**config.mk**
```make
export PLATFORM = asap7
export DESIGN_NAME = pipe_ctrl
export DESIGN_NICKNAME = d
export VERILOG_FILES = /design/src/rtl/pipe_ctrl_pkg.sv /design/src/rtl/ctrl_decode.sv /design/src/rtl/pipe_ctrl.sv
export SDC_FILE = /design/constraint.sdc
export NUM_CORES = 1
export LEC_CHECK = 0
export BUFFER_PORTS_ARGS = -buffer_cell BUFx2_ASAP7_75t_R
export CORE_UTILIZATION = 59
export CORNER = WC
export CTS_BUF_LIST = BUFx8_ASAP7_75t_R BUFx16f_ASAP7_75t_R
export CTS_CLUSTER_SIZE = 16
export DETAILED_ROUTE_END_ITERATION = 7
export PLACE_DENSITY = 0.87
export SLEW_MARGIN = 20
export SYNTH_ARGS = -nofsm -noshare
export SYNTH_HDL_FRONTEND = slang
export SYNTH_HIERARCHICAL = 1
export SYNTH_MINIMUM_KEEP_SIZE = 0
export SYNTH_SLANG_ARGS = --single-unit
```
**constraint.sdc**
```tcl
# times in ps, capacitances in fF
create_clock -name clk -period 1505 [get_ports clk]
set_clock_uncertainty 20 [all_clocks]
set_input_delay 376.25 -clock clk [delete_from_list [all_inputs] [get_ports clk]]
set_output_delay 376.25 -clock clk [all_outputs]
set_load 2 [all_outputs]
```
**src/rtl/pipe_ctrl_pkg.sv**
```systemverilog
// Shared opcodes, ID/EX control bundle and FSM state encoding for the pipeline controller.
package pipe_ctrl_pkg;

  localparam logic [3:0] OP_LW  = 4'b1000;
  localparam logic [3:0] OP_SW  = 4'b1001;
  localparam logic [3:0] OP_LLB = 4'b1010;
  localparam logic [3:0] OP_LHB = 4'b1011;
  localparam logic [3:0] OP_B   = 4'b1100;
  localparam logic [3:0] OP_BR  = 4'b1101;
  localparam logic [3:0] OP_PCS = 4'b1110;
  localparam logic [3:0] OP_HLT = 4'b1111;

  typedef struct packed {
    logic       regdst;
    logic [1:0] branch;
    logic       memread;
    logic       memtoreg;
    logic       memwrite;
    logic       alusrc;
    logic       regwrite;
  } ctrl_bundle_t;

  typedef enum logic [1:0] {
    RUN,
    DRAIN,
    HALTED
  } state_t;

endpackage

```
**src/rtl/ctrl_decode.sv**
```systemverilog
// Combinational opcode decoder: control bundle plus which register specifiers are read.
module ctrl_decode
  import pipe_ctrl_pkg::*;
(
  input  logic [3:0]   i_opcode,
  output ctrl_bundle_t o_ctrl,
  output logic         o_uses_rs,
  output logic         o_uses_rt,
  output logic         o_uses_rd
);

  always_comb begin
    o_ctrl    = '0;
    o_uses_rs = 1'b0;
    o_uses_rt = 1'b0;
    o_uses_rd = 1'b0;
    if (!i_opcode[3]) begin
      o_ctrl.regdst   = 1'b1;
      o_ctrl.regwrite = 1'b1;
      o_uses_rs       = 1'b1;
      o_uses_rt       = 1'b1;
    end else begin
      case (i_opcode)
        OP_LW: begin
          o_ctrl.memread  = 1'b1;
          o_ctrl.memtoreg = 1'b1;
          o_ctrl.alusrc   = 1'b1;
          o_ctrl.regwrite = 1'b1;
          o_uses_rs       = 1'b1;
        end
        OP_SW: begin
          o_ctrl.alusrc   = 1'b1;
          o_ctrl.memwrite = 1'b1;
          o_uses_rs       = 1'b1;
          o_uses_rt       = 1'b1;
        end
        OP_LLB, OP_LHB: begin
          o_ctrl.alusrc   = 1'b1;
          o_ctrl.regwrite = 1'b1;
          o_uses_rd       = 1'b1;
        end
        OP_B:  o_ctrl.branch = 2'b11;
        OP_BR: begin
          o_ctrl.branch = 2'b10;
          o_uses_rs     = 1'b1;
        end
        OP_PCS: begin
          o_ctrl.alusrc   = 1'b1;
          o_ctrl.regwrite = 1'b1;
        end
        default: o_ctrl = '0;
      endcase
    end
  end

endmodule

```
**src/rtl/pipe_ctrl.sv**
```systemverilog
// Pipeline controller: load-use stall, branch flush, ID/EX control register and HLT drain FSM.
module pipe_ctrl
  import pipe_ctrl_pkg::*;
#(
  parameter int unsigned RA_W         = 4,
  parameter int unsigned DRAIN_CYCLES = 3,
  parameter int unsigned SCNT_W       = 16
) (
  input  logic              clk,
  input  logic              rst,
  input  logic              id_valid,
  input  logic [3:0]        id_opcode,
  input  logic [RA_W-1:0]   id_rs,
  input  logic [RA_W-1:0]   id_rt,
  input  logic [RA_W-1:0]   id_rd,
  input  logic              ex_memread,
  input  logic [RA_W-1:0]   ex_rd,
  input  logic              br_taken,
  output logic              pc_hold,
  output logic              ifid_flush,
  output logic              idex_valid,
  output logic              idex_regdst,
  output logic [1:0]        idex_branch,
  output logic              idex_memread,
  output logic              idex_memtoreg,
  output logic              idex_memwrite,
  output logic              idex_alusrc,
  output logic              idex_regwrite,
  output logic              halted,
  output logic [SCNT_W-1:0] stall_cnt
);

  localparam logic [3:0] DRAIN_LOAD = 4'(DRAIN_CYCLES);

  state_t       r_state, w_state_nxt;
  logic [3:0]   r_drain_cnt, w_drain_cnt_nxt;
  ctrl_bundle_t r_idex, w_idex_nxt;
  logic         r_idex_valid, w_idex_valid_nxt;
  logic         r_halted, w_halted_nxt;
  logic [SCNT_W-1:0] r_stall_cnt;

  ctrl_bundle_t w_dec;
  logic         w_uses_rs, w_uses_rt, w_uses_rd;
  logic         w_hazard, w_stall;

  ctrl_decode u_decode (
    .i_opcode  (id_opcode),
    .o_ctrl    (w_dec),
    .o_uses_rs (w_uses_rs),
    .o_uses_rt (w_uses_rt),
    .o_uses_rd (w_uses_rd)
  );

  assign w_hazard = id_valid && ex_memread && (ex_rd != '0) &&
                    ((w_uses_rs && (id_rs == ex_rd)) ||
                     (w_uses_rt && (id_rt == ex_rd)) ||
                     (w_uses_rd && (id_rd == ex_rd)));
  assign w_stall  = (r_state == RUN) && w_hazard;

  always_comb begin
    w_state_nxt      = r_state;
    w_drain_cnt_nxt  = r_drain_cnt;
    w_idex_nxt       = '0;
    w_idex_valid_nxt = 1'b0;
    w_halted_nxt     = r_halted;
    pc_hold          = 1'b0;
    ifid_flush       = 1'b0;
    case (r_state)
      RUN: begin
        if (w_hazard) begin
          pc_hold = 1'b1;
        end else begin
          ifid_flush       = br_taken;
          w_idex_valid_nxt = id_valid;
          if (id_valid) w_idex_nxt = w_dec;
          // HLT itself enters EX as a valid all-zero bundle; fetch freezes immediately.
          if (id_valid && (id_opcode == OP_HLT)) begin
            pc_hold         = 1'b1;
            w_state_nxt     = DRAIN;
            w_drain_cnt_nxt = DRAIN_LOAD;
          end
        end
      end
      DRAIN: begin
        pc_hold         = 1'b1;
        w_drain_cnt_nxt = r_drain_cnt - 4'd1;
        if (r_drain_cnt <= 4'd1) begin
          w_state_nxt  = HALTED;
          w_halted_nxt = 1'b1;
        end
      end
      HALTED: begin
        pc_hold      = 1'b1;
        w_halted_nxt = 1'b1;
      end
      default: w_state_nxt = RUN;
    endcase
  end

  always_ff @(posedge clk or posedge rst) begin
    if (rst) begin
      r_state      <= RUN;
      r_drain_cnt  <= '0;
      r_idex       <= '0;
      r_idex_valid <= 1'b0;
      r_halted     <= 1'b0;
      r_stall_cnt  <= '0;
    end else begin
      r_state      <= w_state_nxt;
      r_drain_cnt  <= w_drain_cnt_nxt;
      r_idex       <= w_idex_nxt;
      r_idex_valid <= w_idex_valid_nxt;
      r_halted     <= w_halted_nxt;
      if (w_stall && (r_stall_cnt != '1)) r_stall_cnt <= r_stall_cnt + SCNT_W'(1);
    end
  end

  assign idex_valid    = r_idex_valid;
  assign idex_regdst   = r_idex.regdst;
  assign idex_branch   = r_idex.branch;
  assign idex_memread  = r_idex.memread;
  assign idex_memtoreg = r_idex.memtoreg;
  assign idex_memwrite = r_idex.memwrite;
  assign idex_alusrc   = r_idex.alusrc;
  assign idex_regwrite = r_idex.regwrite;
  assign halted        = r_halted;
  assign stall_cnt     = r_stall_cnt;

endmodule

```
==> reports/metrics.sh, run 1 <==
CRIT_REQUIRED_PS=1109
ROUTE.ANTENNA.REMAINING_NETS=0
PLACE_HPWL_UM=381.4
FLOORPLAN.INITIALDENSITY_PCT=61.31
MOSTFREQUENTLAYOUTCELLS='BUFx2 (52), INVx1 (45), DFFASRHQNx1 (32), TIEHIx1 (32), AND3x1 (17)'
TIMING.MAX_CAP.VIOLATIONS=0
SYNTH.CELL_AREA_UM2=28.61
PORT_BUFFERS=52
LAYOUT.CELLS.MOST_COMMON='BUFx2'
FILLCELLCOUNT=245
OVERFLOW=0
FIRST_GLOBAL_VIAS=1874
CTS_RESIZED=0
WORSTSKEWPAIRLATENCY_PS=65
SETUP.WORST_PATH.END_CLASS='primary output'
TRITONCTS='built'
FINAL.PERIOD_UTILIZATION_PCT=77.45
POST_CTS.REPAIR.SETUP_BUFFERS=0
WORST-R2R-SETUP-SLACK_PS=902
WORSTPATHMAXFANOUT=18
CLK_PATH_BUF_DEPTH=2
RR_WORST_DEPTH=6
CPPEAKSTAGEDELAY_PS=88
WORST_MIN_DELAY_PATH_ENDPOINT='stall_cnt[14]$_DFFE_PP0P_'
SETUP_TNS_PS=0
AREA.GROWTH.SYNTH_TO_FINAL_PCT=24.11
DIEHEIGHT_UM=8.963
TIMING.CRITICAL_PATH.SLOWEST_STAGE_CELL='OA31x2'
COREAREA_UM2=46.66
CLOCK-ROOT-BUFFER='BUFx8'
R2R-END='stall_cnt[3]$_DFFE_PP0P_'
FINALCRITICALPERIOD_PS=1166
WL_M4_UM=50
GRT_PASS1_WL_UM=794
FMAX_MHz=857.9
CP_DATA_ARRIVAL_TIME_PS=769
CLK_PIN_SLEW_PS=19
SYNTHDISTINCTLIBCELLS=39
NUM_ANTENNA_CELLS=0
POWER.TOTAL_uW=34.11
FINAL-MAX-SLEW-VIOLATION-COUNT=0
RSZ_0062_RAISED_AFTER_GLOBAL_ROUTING='false'
FINAL-SEQ-AREA_UM2=12.13
IRDROPWORSTVDD_mV=0.4355
POST_ROUTE_CELL_AREA_UM2=35.50
SYNTH_SEQ_AREA_SHARE_PCT=42.41
CELLS_AFTER_SYNTHESIS=204
CLOCK_TREE.HTREE_LEVEL_COUNT=2
FIN_NETS=312
DIE-AREA_UM2=80.34
POST_DRT_WL_PER_CELL_UM=1.362
REPORT.FINAL.HOLD_VIOL_COUNT=0
WORST-SETUP-PATH-TYPE='input port to primary output'
OUTCOME='finished clean'
NUMBER_OF_BUFFERS_INSERTED_BY_HOLD_REPAIR_AT_CTS=0
WORSTHOLDPATHTYPE='flip-flop to flip-flop'
FIRST_ITER_VIOLATIONS=50
GLOBAL_ROUTE.USAGE.TOTAL_PCT=7.729
RR_STARTPOINT='stall_cnt[3]$_DFFE_PP0P_'
MULTI_INPUT_COMB_AREA_UM2=13.65
POWER_LEAKAGE_nW=377.0
DRC_ERRORS=0
CELL_TAKING_THE_MOST_AREA_AFTER_SYNTHESIS='DFFASRHQNx1'
M3ROUTEDLENGTH_UM=214
CTS_INSERTED_BUFFERS=5
POST_ROUTE_CELLS_DRIVE_ABOVE_1_SHARE_PCT=34.49
DETAILEDROUTE.FIRSTPASSITERATIONCOUNT=3
WORST-SLEW-PIN-TRANSITION_PS=202.0
TOTALWIRELENGTH_UM=459
SYNTH_TOP_CELLS_BY_AREA='DFFASRHQNx1 (42%), INVx1 (6.9%), XNOR2x1 (5.5%)'
PLACEMENTROWS=25
GRT_START_MAX_NET_PINS=33
DIE_X_UM=8.963
YS_WARN_COUNT=33
CTS.SINK_COUNT=32
VIAS=1963
SYNTH_TOP_AREA_SHARE_PCT=42.41
CRITICAL_PATH.CELL_CHAIN='BUFx2, INVx2, OR3x1, NAND2x2, INVx1, OR5x1, INVx1, OA31x2, OR4x1, BUFx2'
SYNTH.AVG_CELL_AREA_UM2=0.1402
GLOBALPLACE.CONGESTION=0.5358
COUNT_OF_CELLS_ALONG_THE_WORST_HOLD_PATH=1
YS_FF_LATCH=32
MAX_SLEW_MARGIN_PCT=36.86
AREAL_POWER_DENSITY_OVER_THE_CELLS_nW_PER_UM2=960.7
PLACE_AREA_UM2=34.53
VIASPERCELL=5.825
SETUP_VIOL=0
CRITPATHLAUNCHTYPE='input port'
PIN_COUNT=53
ROUTE.LAYER.M2.WL_UM=169
TIMING.HOLD.WORST.START='stall_cnt[14]$_DFFE_PP0P_'
layer usage:
layer / part of all wire, % / global-route usage (%) / up-vias
M1: - / - / 788
M2: 37 / 16.38 / 1039
M3: 47 / 14.85 / 108
M4: 11 / 3.515 / 28
M5: 5.2 / 3.352 / 0
M6: 0 / 0 / 0
M7: 0 / 0 / -
cell type report:
type	count	share of cell area [%]
Timing Repair Buffer	52	10.68
Tap cell	50	4.107
Clock inverter	2	0.2875
Sequential cell	32	34.17
Inverter	47	5.914
Tie cell	32	3.943
Multi-Input combinational cell	117	38.44
Clock buffer	5	2.464
cells by family after synthesis:
kind of cell / count (synthesis) / share of synthesized area, %
simple gates: 71 / 24.77
flops: 32 / 42.41
fa+ha+maj: 1 / 0.4587
buf+inv: 54 / 9.735
other cells: 1 / 0.1529
compound gates: 27 / 11.93
xor+xnor: 18 / 10.55
critical path: cells and delay by family:
family | cells | cell delay [ps]
AOI/OAI and AO/OA | 1 | 88
and+or+nand+nor | 4 | 184
buffers and inverters | 5 | 118
flip-flops by register name, summed over array words and instances (netlist names):
register / cells
idex_alusrc: 1
idex_memread: 1
idex_branch: 2
idex_regwrite: 1
idex_regdst: 1
halted: 1
idex_valid: 1
stall_cnt: 16
r_state: 2
idex_memtoreg: 1
idex_memwrite: 1
r_drain_cnt: 4
stage by stage:
stage | hold WS (ps) | utilization (%) | cells | setup WS [ps]
after detailed placement | 71.00 | 74.00 | 330 | 337.5
after global routing | 74.46 | 76.09 | 337 | 321.5
after floorplan | 65.48 | - | 235 | 397.5
after global placement | 70.09 | 74.00 | 330 | 342.5
after CTS | 71.10 | 76.09 | 337 | 336.8
final | 70.37 | 76.09 | 337 | 339.4
power by group:
group	switching [mW]	leakage [nW]	internal, mW	total [mW]
Sequential	0	79.5	0.0140	0.0141
Clock	0.00615	17.6	0.00904	0.0152
Combinational	0.00252	280	0.00201	0.00481
Total	0.00866	377	0.0251	0.0341
worst max-delay path by stage:
stage / from / endpoint / slack [ps]
after global placement: id_opcode[0] / pc_hold / 343
after floorplan: id_opcode[0] / pc_hold / 397
after detailed placement: id_opcode[0] / pc_hold / 337
final: id_opcode[0] / pc_hold / 339
after CTS: id_opcode[0] / pc_hold / 337
after global routing: id_opcode[0] / pc_hold / 321
cells in the mapped netlist:
master and number:
NAND3x1 1, BUFx2 4, DFFASRHQNx1 32, AND4x1 8, OR3x1 3, NAND3x2 1, AND4x2 1, AOI21x1 5
OAI22x1 1, AND3x1 17, AO222x2 2, AO221x1 1, AOI22x1 1, OR4x1 4, OR2x2 4, BUFx6f 2
MAJx2 1, INVx1 45, INVx2 2, OA222x2 1, AO22x1 1, XOR2x2 5, AO21x1 7, NAND2x2 2
XNOR2x1 9, NAND2x1 3, OA211x2 1, AND5x1 3, OA21x2 2, OAI21x1 3, TIEHIx1 1, NOR3x1 1
OA31x2 1, AO31x2 1, OR5x1 4, XNOR2x2 4, NOR2x1 7, BUFx4f 1, AND2x2 12
Note: power is estimated with default switching activity, not from simulation.
==> run 2: changes to the inputs <==
--- a/config.mk
+++ b/config.mk
@@ -5,13 +5,14 @@
 export SDC_FILE = /design/constraint.sdc
 export NUM_CORES = 1
 export LEC_CHECK = 0
+export ABC_AREA = 1
 export BUFFER_PORTS_ARGS = -buffer_cell BUFx2_ASAP7_75t_R
-export CORE_UTILIZATION = 59
+export CORE_UTILIZATION = 51
 export CORNER = WC
 export CTS_BUF_LIST = BUFx8_ASAP7_75t_R BUFx16f_ASAP7_75t_R
 export CTS_CLUSTER_SIZE = 16
 export DETAILED_ROUTE_END_ITERATION = 7
-export PLACE_DENSITY = 0.87
+export PLACE_DENSITY = 0.78
 export SLEW_MARGIN = 20
 export SYNTH_ARGS = -nofsm -noshare
 export SYNTH_HDL_FRONTEND = slang
==> constraint.sdc (replaced) <==
# times in ps, capacitances in fF
create_clock -name clk -period 990 [get_ports clk]
set_clock_uncertainty 20 [all_clocks]
set_input_delay 247.5 -clock clk [delete_from_list [all_inputs] [get_ports clk]]
set_output_delay 247.5 -clock clk [all_outputs]
set_load 2 [all_outputs]
==> reports/metrics.sh, run 2 <==
OUTCOME='finished clean'
DIEHEIGHT_UM=10.40
FIRST_GLOBAL_VIAS=2248
WORSTPATHMAXFANOUT=5
GLOBALPLACE.CONGESTION=0.5209
GRT_START_MAX_NET_PINS=33
GLOBAL_ROUTE.USAGE.TOTAL_PCT=6.964
FIRST_ITER_VIOLATIONS=27
RR_STARTPOINT='stall_cnt[0]$_DFFE_PP0P_'
CTS.SINK_COUNT=32
FINALCRITICALPERIOD_PS=886.6
WORST-SLEW-PIN-TRANSITION_PS=214.4
SETUP_VIOL=0
VIAS=2259
TIMING.MAX_CAP.VIOLATIONS=0
DP_WORST_SETUP_SLACK_PS=103.6
ROUTE.ANTENNA.REMAINING_NETS=0
FMAX_MHz=1128
YOSYS.AREA_SHARE.XOR_XNOR_PCT=12.53
TIMING.HOLD.WORST.START='halted$_DFFE_PP0P_'
LAYOUT.CELLS.MOST_COMMON='BUFx2'
YS_WARN_COUNT=33
PLACE_HPWL_UM=459.2
FILLCELLCOUNT=368
SETUP.WORST_PATH.END_CLASS='primary output'
AREAL_POWER_DENSITY_OVER_THE_CELLS_nW_PER_UM2=1216
LARGEST_REG_FLOPS=16
DETAILEDROUTE.FIRSTPASSITERATIONCOUNT=4
SYNTH_FA_HA_AREA_SHARE_PCT=0
SYNTH_TOP_CELLS_BY_AREA='DFFASRHQNx1 (34%), XOR2x2 (12%), NAND2x1 (8.0%)'
IRDROPWORSTVDD_mV=0.4569
WORSTHOLDPATHTYPE='flip-flop to flip-flop'
TIMING.CRITICAL_PATH.FROM='id_opcode[0]'
OVERFLOW=0
NUMBER_OF_BUFFERS_INSERTED_BY_HOLD_REPAIR_AT_CTS=0
DIE-AREA_UM2=108.1
CLK_PATH_BUF_DEPTH=2
AREA.GROWTH.SYNTH_TO_FINAL_PCT=19.79
COREAREA_UM2=67.80
CLOCK-ROOT-BUFFER='BUFx8'
SYNTHDISTINCTLIBCELLS=37
WORSTSKEWPAIRLATENCY_PS=66
GRT_PASS1_WL_UM=994
CTS_RESIZED=0
FINAL_CRITICAL_PATH_SETUP_SLACK_PS=103.4
PLACEMENTROWS=30
REPORT.FINAL.HOLD_VIOL_COUNT=0
NUM_ANTENNA_CELLS=0
PLACE_AREA_UM2=41.90
FLOORPLAN.INITIALDENSITY_PCT=53.03
FIN_NETS=367
WORST-SETUP-PATH-TYPE='input port to primary output'
FINAL.PERIOD_UTILIZATION_PCT=89.56
NETLIST_TOP_CELLS_COUNT='INVx1 (39), NAND2x1 (33), DFFASRHQNx1 (32)'
YS_FF_LATCH=32
SYNTH-MAIN-FF-CELL='DFFASRHQNx1'
CRIT_REQUIRED_PS=723
POST_CTS.REPAIR.SETUP_BUFFERS=0
YOSYS.AREA_SHARE.SIMPLE_PCT=31.95
VIASPERCELL=5.605
SYNTH.MOST_COMMON_CELL='INVx1'
CLOCK_TREE.HTREE_LEVEL_COUNT=2
MAX_SLEW_MARGIN_PCT=33.00
SYNTH_SEQ_AREA_SHARE_PCT=33.74
ASYNC_FLOP_SHARE_PCT=100.0
SYNTH.CELL_AREA_UM2=35.95
CELLS_AFTER_SYNTHESIS=257
TRITONCTS='built'
DRC_ERRORS=0
CTS_INSERTED_BUFFERS=5
CLK_PIN_SLEW_PS=20
DIE_X_UM=10.40
POST_ROUTE_CELLS_DRIVE_ABOVE_1_SHARE_PCT=36.15
SETUP_TNS_PS=0
POST_ROUTE_CELL_AREA_UM2=43.07
SYNTH_TOP_AREA_SHARE_PCT=33.74
SYNTH_COMB_AREA_LEADER='simple AND/OR/NAND/NOR gates'
SYNTH.AVG_CELL_AREA_UM2=0.1399
PORT_BUFFERS=52
RSZ_0062_RAISED_AFTER_GLOBAL_ROUTING='false'
POWER_LEAKAGE_nW=474.1
FINAL-MAX-SLEW-VIOLATION-COUNT=0
PIN_COUNT=53
SYNTH-COMPOUND-AREA-SHARE_PCT=11.23
MOSTFREQUENTLAYOUTCELLS='BUFx2 (53), INVx1 (38), NAND2x1 (33), DFFASRHQNx1 (32), TIEHIx1 (32)'
CRITPATHLAUNCHTYPE='input port'
TOTALWIRELENGTH_UM=577
POST_DRT_WL_PER_CELL_UM=1.432
CELL_TAKING_THE_MOST_AREA_AFTER_SYNTHESIS='DFFASRHQNx1'
CP_DATA_ARRIVAL_TIME_PS=619
## run 2: changes by cell type in the layout (fill, tap and decap cells not counted), sizes merged, moves of 7 or more
| cell | before | now |
|---|---|---|
| AND3 | 17 | 9 |
| XNOR2 | 13 | 2 |
| NAND3 | 2 | 19 |
| OAI21 | 3 | 21 |
| NOR2 | 7 | 17 |
| XOR2 | 5 | 26 |
| AND4 | 9 | 2 |
| NAND2 | 5 | 36 |
## run 2: final timing paths
path | endpoint | slack (ps) | cells past startpoint
max | pc_hold | 103 | 13
min | halted$_DFFE_PP0P_ | 63 | 1
max reg2reg | stall_cnt[9]$_DFFE_PP0P_ | 468 | 8
min reg2reg | halted$_DFFE_PP0P_ | 63 | 1
max in group asynchronous | r_drain_cnt[3]$_DFFE_PP0P_ | 689 | 2
min in group asynchronous | idex_memtoreg$_DFF_PP0_ | 214 | 2
## run 2: cell families after synthesis
logic type / Yosys count
DFF: 32
AOI/OAI and AO/OA: 35
buffers and inverters: 56
xor gates and xnor gates: 28
and+or+nand+nor: 105
other: 1
## run 2: area by class of cell
type	instances	area [µm²]	share of cell area [%]
clock buffers	6	1.050	2.437
well taps	60	1.750	4.062
flip-flops and latches	32	12.13	28.17
multi-input cells	168	20.03	46.51
tie cells	32	1.400	3.250
repair buffers	55	4.155	9.648
inverters	48	2.435	5.653
clock inverters	2	0.1166	0.2708
## run 2: metrics by stage
stage / util [%] / power [mW] / std cells / hold WS (ps)
floorplan: - / 0.02373 / 288 / 58.20
global placement: 61.38 / 0.02570 / 393 / 62.92
detailed placement: 61.81 / 0.02577 / 395 / 63.71
CTS: 63.53 / 0.05282 / 403 / 64.09
global route: 63.53 / 0.05427 / 403 / 65.05
finish: 63.53 / 0.05239 / 403 / 63.43
## run 2: metal layers
layer,wire [µm],part of all wire [%],vias up,GRT usage (%)
M4,42,7.3,34,2.217
M7,0,0,-,0
M5,34,5.9,0,3.036
M6,0,0,0,0
M2,228,40,1200,15.85
M1,-,-,926,-
M3,272,47,99,13.07
## run 2: where the power goes
part	leakage (nW)	internal [mW]	total, mW	switching (mW)
sequential	59.8	0.0167	0.0168	0
clock	21.2	0.0164	0.0270	0.0106
combinational	393	0.00338	0.00859	0.00481
total	474	0.0365	0.0524	0.0154
## run 2: critical path: stages
cell     delay, ps
BUFx2           35
INVx4           20
NOR2x2          18
INVx1           25
OAI21x1         18
INVx1           30
AOI21x1         22
NAND3x1         29
NAND2x1         18
OAI21x1         48
NOR2x2          28
OR3x1           44
BUFx2           35
==> run 3: changes to the inputs <==
--- a/config.mk
+++ b/config.mk
@@ -12,10 +12,8 @@
 export CTS_BUF_LIST = BUFx8_ASAP7_75t_R BUFx16f_ASAP7_75t_R
 export CTS_CLUSTER_SIZE = 16
 export DETAILED_ROUTE_END_ITERATION = 7
-export PLACE_DENSITY = 0.78
+export PLACE_DENSITY = 0.79
 export SLEW_MARGIN = 20
 export SYNTH_ARGS = -nofsm -noshare
 export SYNTH_HDL_FRONTEND = slang
-export SYNTH_HIERARCHICAL = 1
-export SYNTH_MINIMUM_KEEP_SIZE = 0
 export SYNTH_SLANG_ARGS = --single-unit
==> reports/metrics.sh, run 3 <==
SETUP.WORST_PATH.END_CLASS='primary output'
BUSIEST_LAYER='M3'
RR_WORST_DEPTH=9
CLOCK_TREE.HTREE_LEVEL_COUNT=2
POST_ROUTE_CELL_AREA_UM2=41.04
CELLS_AFTER_SYNTHESIS=236
GRT_START_MAX_NET_PINS=32
POWER.SHARE.CLOCK_PCT=29.9
WORSTSKEWPAIRLATENCY_PS=66
LIBRARY_CELL_APPEARING_MOST_OFTEN_ON_THE_CRITICAL_PATH='BUFx2'
LAYOUT.CELLS.MOST_COMMON='BUFx2'
SYNTH.CELL_AREA_UM2=33.81
NUM_ANTENNA_CELLS=0
NETSWITCHINGFRACTION_PCT=35.95
WORSTPATHMAXFANOUT=4
VIASPERCELL=5.836
FINAL.PERIOD_UTILIZATION_PCT=81.41
POST_ROUTE_CELLS_DRIVE_ABOVE_1_SHARE_PCT=40.00
POST_DRT_WL_PER_CELL_UM=1.458
AREA.GROWTH.SYNTH_TO_FINAL_PCT=21.39
OUTCOME='finished clean'
PIN_COUNT=53
TIMING.HOLD.WORST.START='r_drain_cnt[0]$_DFFE_PP0P_'
NETLIST_TOP_CELLS_COUNT='INVx1 (32), DFFASRHQNx1 (31), OAI21x1 (24)'
FIRST_ITER_VIOLATIONS=51
LARGEST_REG_FLOPS=16
PLACE_HPWL_UM=441.1
WORST_MIN_DELAY_PATH_ENDPOINT='r_drain_cnt[0]$_DFFE_PP0P_'
CTS_INSERTED_BUFFERS=5
VIAS=2206
DIE-AREA_UM2=102.9
SYNTH-MAIN-FF-CELL='DFFASRHQNx1'
CLK_PIN_SLEW_PS=20
FMAX_MHz=1241
COUNT_OF_CELLS_ALONG_THE_WORST_HOLD_PATH=1
P_COMB_SHARE_PCT=37.2
PLACEMENTROWS=29
ASYNC_FLOP_SHARE_PCT=100.0
SYNTHDISTINCTLIBCELLS=33
GRTUSAGEM2_PCT=14.23
RR_STARTPOINT='stall_cnt[0]$_DFFE_PP0P_'
WORST-SETUP-PATH-TYPE='input port to primary output'
NUMBER_OF_BUFFERS_INSERTED_BY_HOLD_REPAIR_AT_CTS=0
ROUTE.LAYER.M2.WL_UM=183
FIN_NETS=344
COREAREA_UM2=63.42
SETUP_VIOL=0
YS_WARN_COUNT=1
REPORT.FINAL.HOLD_VIOL_COUNT=0
FLOORPLAN.INITIALDENSITY_PCT=53.31
GLOBAL_ROUTE.USAGE.TOTAL_PCT=7.301
POWER.INTERNAL_uW=61.63
CELL_TAKING_THE_MOST_AREA_AFTER_SYNTHESIS='DFFASRHQNx1'
DIEHEIGHT_UM=10.14
FIRST_GLOBAL_VIAS=2181
OVERFLOW=0
FINALCRITICALPERIOD_PS=806.0
TRITONCTS='built'
SYNTH_TOP_AREA_SHARE_PCT=34.76
POST_CTS.REPAIR.SETUP_BUFFERS=0
WORSTHOLDPATHTYPE='flip-flop to flip-flop'
DETAILEDROUTE.FIRSTPASSITERATIONCOUNT=3
DIE_X_UM=10.14
CPPEAKSTAGEDELAY_PS=52
POWER_LEAKAGE_nW=433.6
SYNTH_TOP_CELLS_BY_AREA='DFFASRHQNx1 (35%), XOR2x2 (9.0%), OAI21x1 (8.3%)'
YS_FF_LATCH=31
CLOCK-ROOT-BUFFER='BUFx8'
GRT_PASS1_WL_UM=948
TIMING.CRITICAL_PATH.SLOWEST_STAGE_CELL='XOR2x2'
CLK_PATH_BUF_DEPTH=2
SYNTH.MOST_COMMON_CELL='INVx1'
PLACE_AREA_UM2=39.77
FILLCELLCOUNT=348
MOSTFREQUENTLAYOUTCELLS='BUFx2 (53), INVx1 (32), DFFASRHQNx1 (31), TIEHIx1 (31), OAI21x1 (24)'
GROUTE.LAYER.M3.USAGE_PCT=15.48
CRITPATHLAUNCHTYPE='input port'
CP_DATA_ARRIVAL_TIME_PS=538
CRIT_REQUIRED_PS=723
M4_USAGE_PCT=2.393
R2R-END='stall_cnt[9]$_DFFE_PP0P_'
TIMING.MAX_CAP.VIOLATIONS=0
RSZ_0062_RAISED_AFTER_GLOBAL_ROUTING='false'
SYNTH.AVG_CELL_AREA_UM2=0.1433
DRC_ERRORS=0
M3ROUTEDLENGTH_UM=293
IRDROPWORSTVDD_mV=0.7767
MULTI_INPUT_COMB_AREA_UM2=19.00
ROUTE.ANTENNA.REMAINING_NETS=0
SYNTH_SEQ_AREA_SHARE_PCT=34.76
WORST-R2R-SETUP-SLACK_PS=444
FINAL-SEQ-AREA_UM2=11.75
TOTALWIRELENGTH_UM=551
MAX_SLEW_MARGIN_PCT=33.72
GLOBALPLACE.CONGESTION=0.5210
FINAL-MAX-SLEW-VIOLATION-COUNT=0
WL_M4_UM=42
POWER.TOTAL_uW=96.90
PORT_BUFFERS=52
SEQ_POWER_SHARE_PCT=32.9
WORST-SLEW-PIN-TRANSITION_PS=212.1
POWER.SWITCHING_uW=34.84
SETUP_TNS_PS=0
CTS.SINK_COUNT=31
CRITICAL_PATH.CELL_CHAIN='BUFx2, XOR2x2, NOR2x1, NAND3x1, NAND2x1, OAI21x1, NOR2x2, OR3x1, BUFx2'
AREAL_POWER_DENSITY_OVER_THE_CELLS_nW_PER_UM2=2361
CTS_RESIZED=0
[run 3: cell types whose count changed in the layout (fill, tap and decap cells not counted), sizes merged, moves of 2 or more]
| cell | change |
|---|---|
| OAI21 | +3 |
| XOR2 | -7 |
| NOR2 | +5 |
| AOI21 | -6 |
| INV | -6 |
| AND3 | +3 |
| NAND3 | -2 |
| AND2 | -8 |
| AND4 | -2 |
| NAND2 | -4 |
| XNOR2 | +2 |
[run 3: cells by family (layout without fill, tap and decap cells)]
logic type                Yosys count  count (layout)  synth area share [%]
buffers and inverters              50             104                 8.926
AOI/OAI and AO/OA                  34              34                 11.60
and+or+nand+nor                    97              97                 33.68
xor gates and xnor gates           23              23                 10.91
DFF                                31              31                 34.76
other                               1              31                0.1294
[run 3: critical path: cells and delay by family]
family | cells | cell delay (ps)
buffers and inverters | 2 | 67
xor gates and xnor gates | 1 | 52
AOI/OAI and AO/OA | 1 | 31
and+or+nand+nor | 5 | 139
[run 3: area by class of cell]
class	instances	share of cell area, %
multi-input combinational	154	46.29
sequential	31	28.63
clock inverter	1	0.1066
clock buffer	7	2.984
tap	58	4.121
inverter	43	5.151
tie	31	3.304
timing repair buffer	53	9.414
[run 3: metal layers]
layer	vias up	share of wire (%)
M1	865	-
M2	1208	33
M3	97	53
M4	36	7.6
M5	0	5.8
M6	0	0
M7	-	0
[run 3: worst max path at each step]
stage	from	to	slack, ps
floorplan	id_opcode[2]	pc_hold	204
global route	ex_rd[0]	pc_hold	171
detailed placement	ex_rd[0]	pc_hold	181
CTS	ex_rd[0]	pc_hold	181
finish	ex_rd[0]	pc_hold	184
global placement	ex_rd[0]	pc_hold	184
[run 3: metrics by stage]
stage | hold WS, ps | utilization [%] | setup WS (ps) | std cells
2_1_floorplan | 64.36 | - | 204.1 | 266
3_3_place_gp | 69.49 | 62.71 | 184.3 | 370
6_report | 69.64 | 64.71 | 184.0 | 378
5_1_grt | 74.65 | 64.71 | 171.1 | 378
3_5_place_dp | 69.53 | 62.71 | 180.7 | 370
4_1_cts | 69.73 | 64.71 | 180.6 | 378
[run 3: power by group through the flow]
stage | clock network, mW | logic (mW) | registers, mW
2_1_floorplan | 0 | 0.0288 | 0.0317
3_3_place_gp | 0 | 0.0358 | 0.0323
3_5_place_dp | 0 | 0.0362 | 0.0323
4_1_cts | 0.0294 | 0.0363 | 0.0319
5_1_grt | 0.0304 | 0.0379 | 0.0323
6_report | 0.0290 | 0.0360 | 0.0318
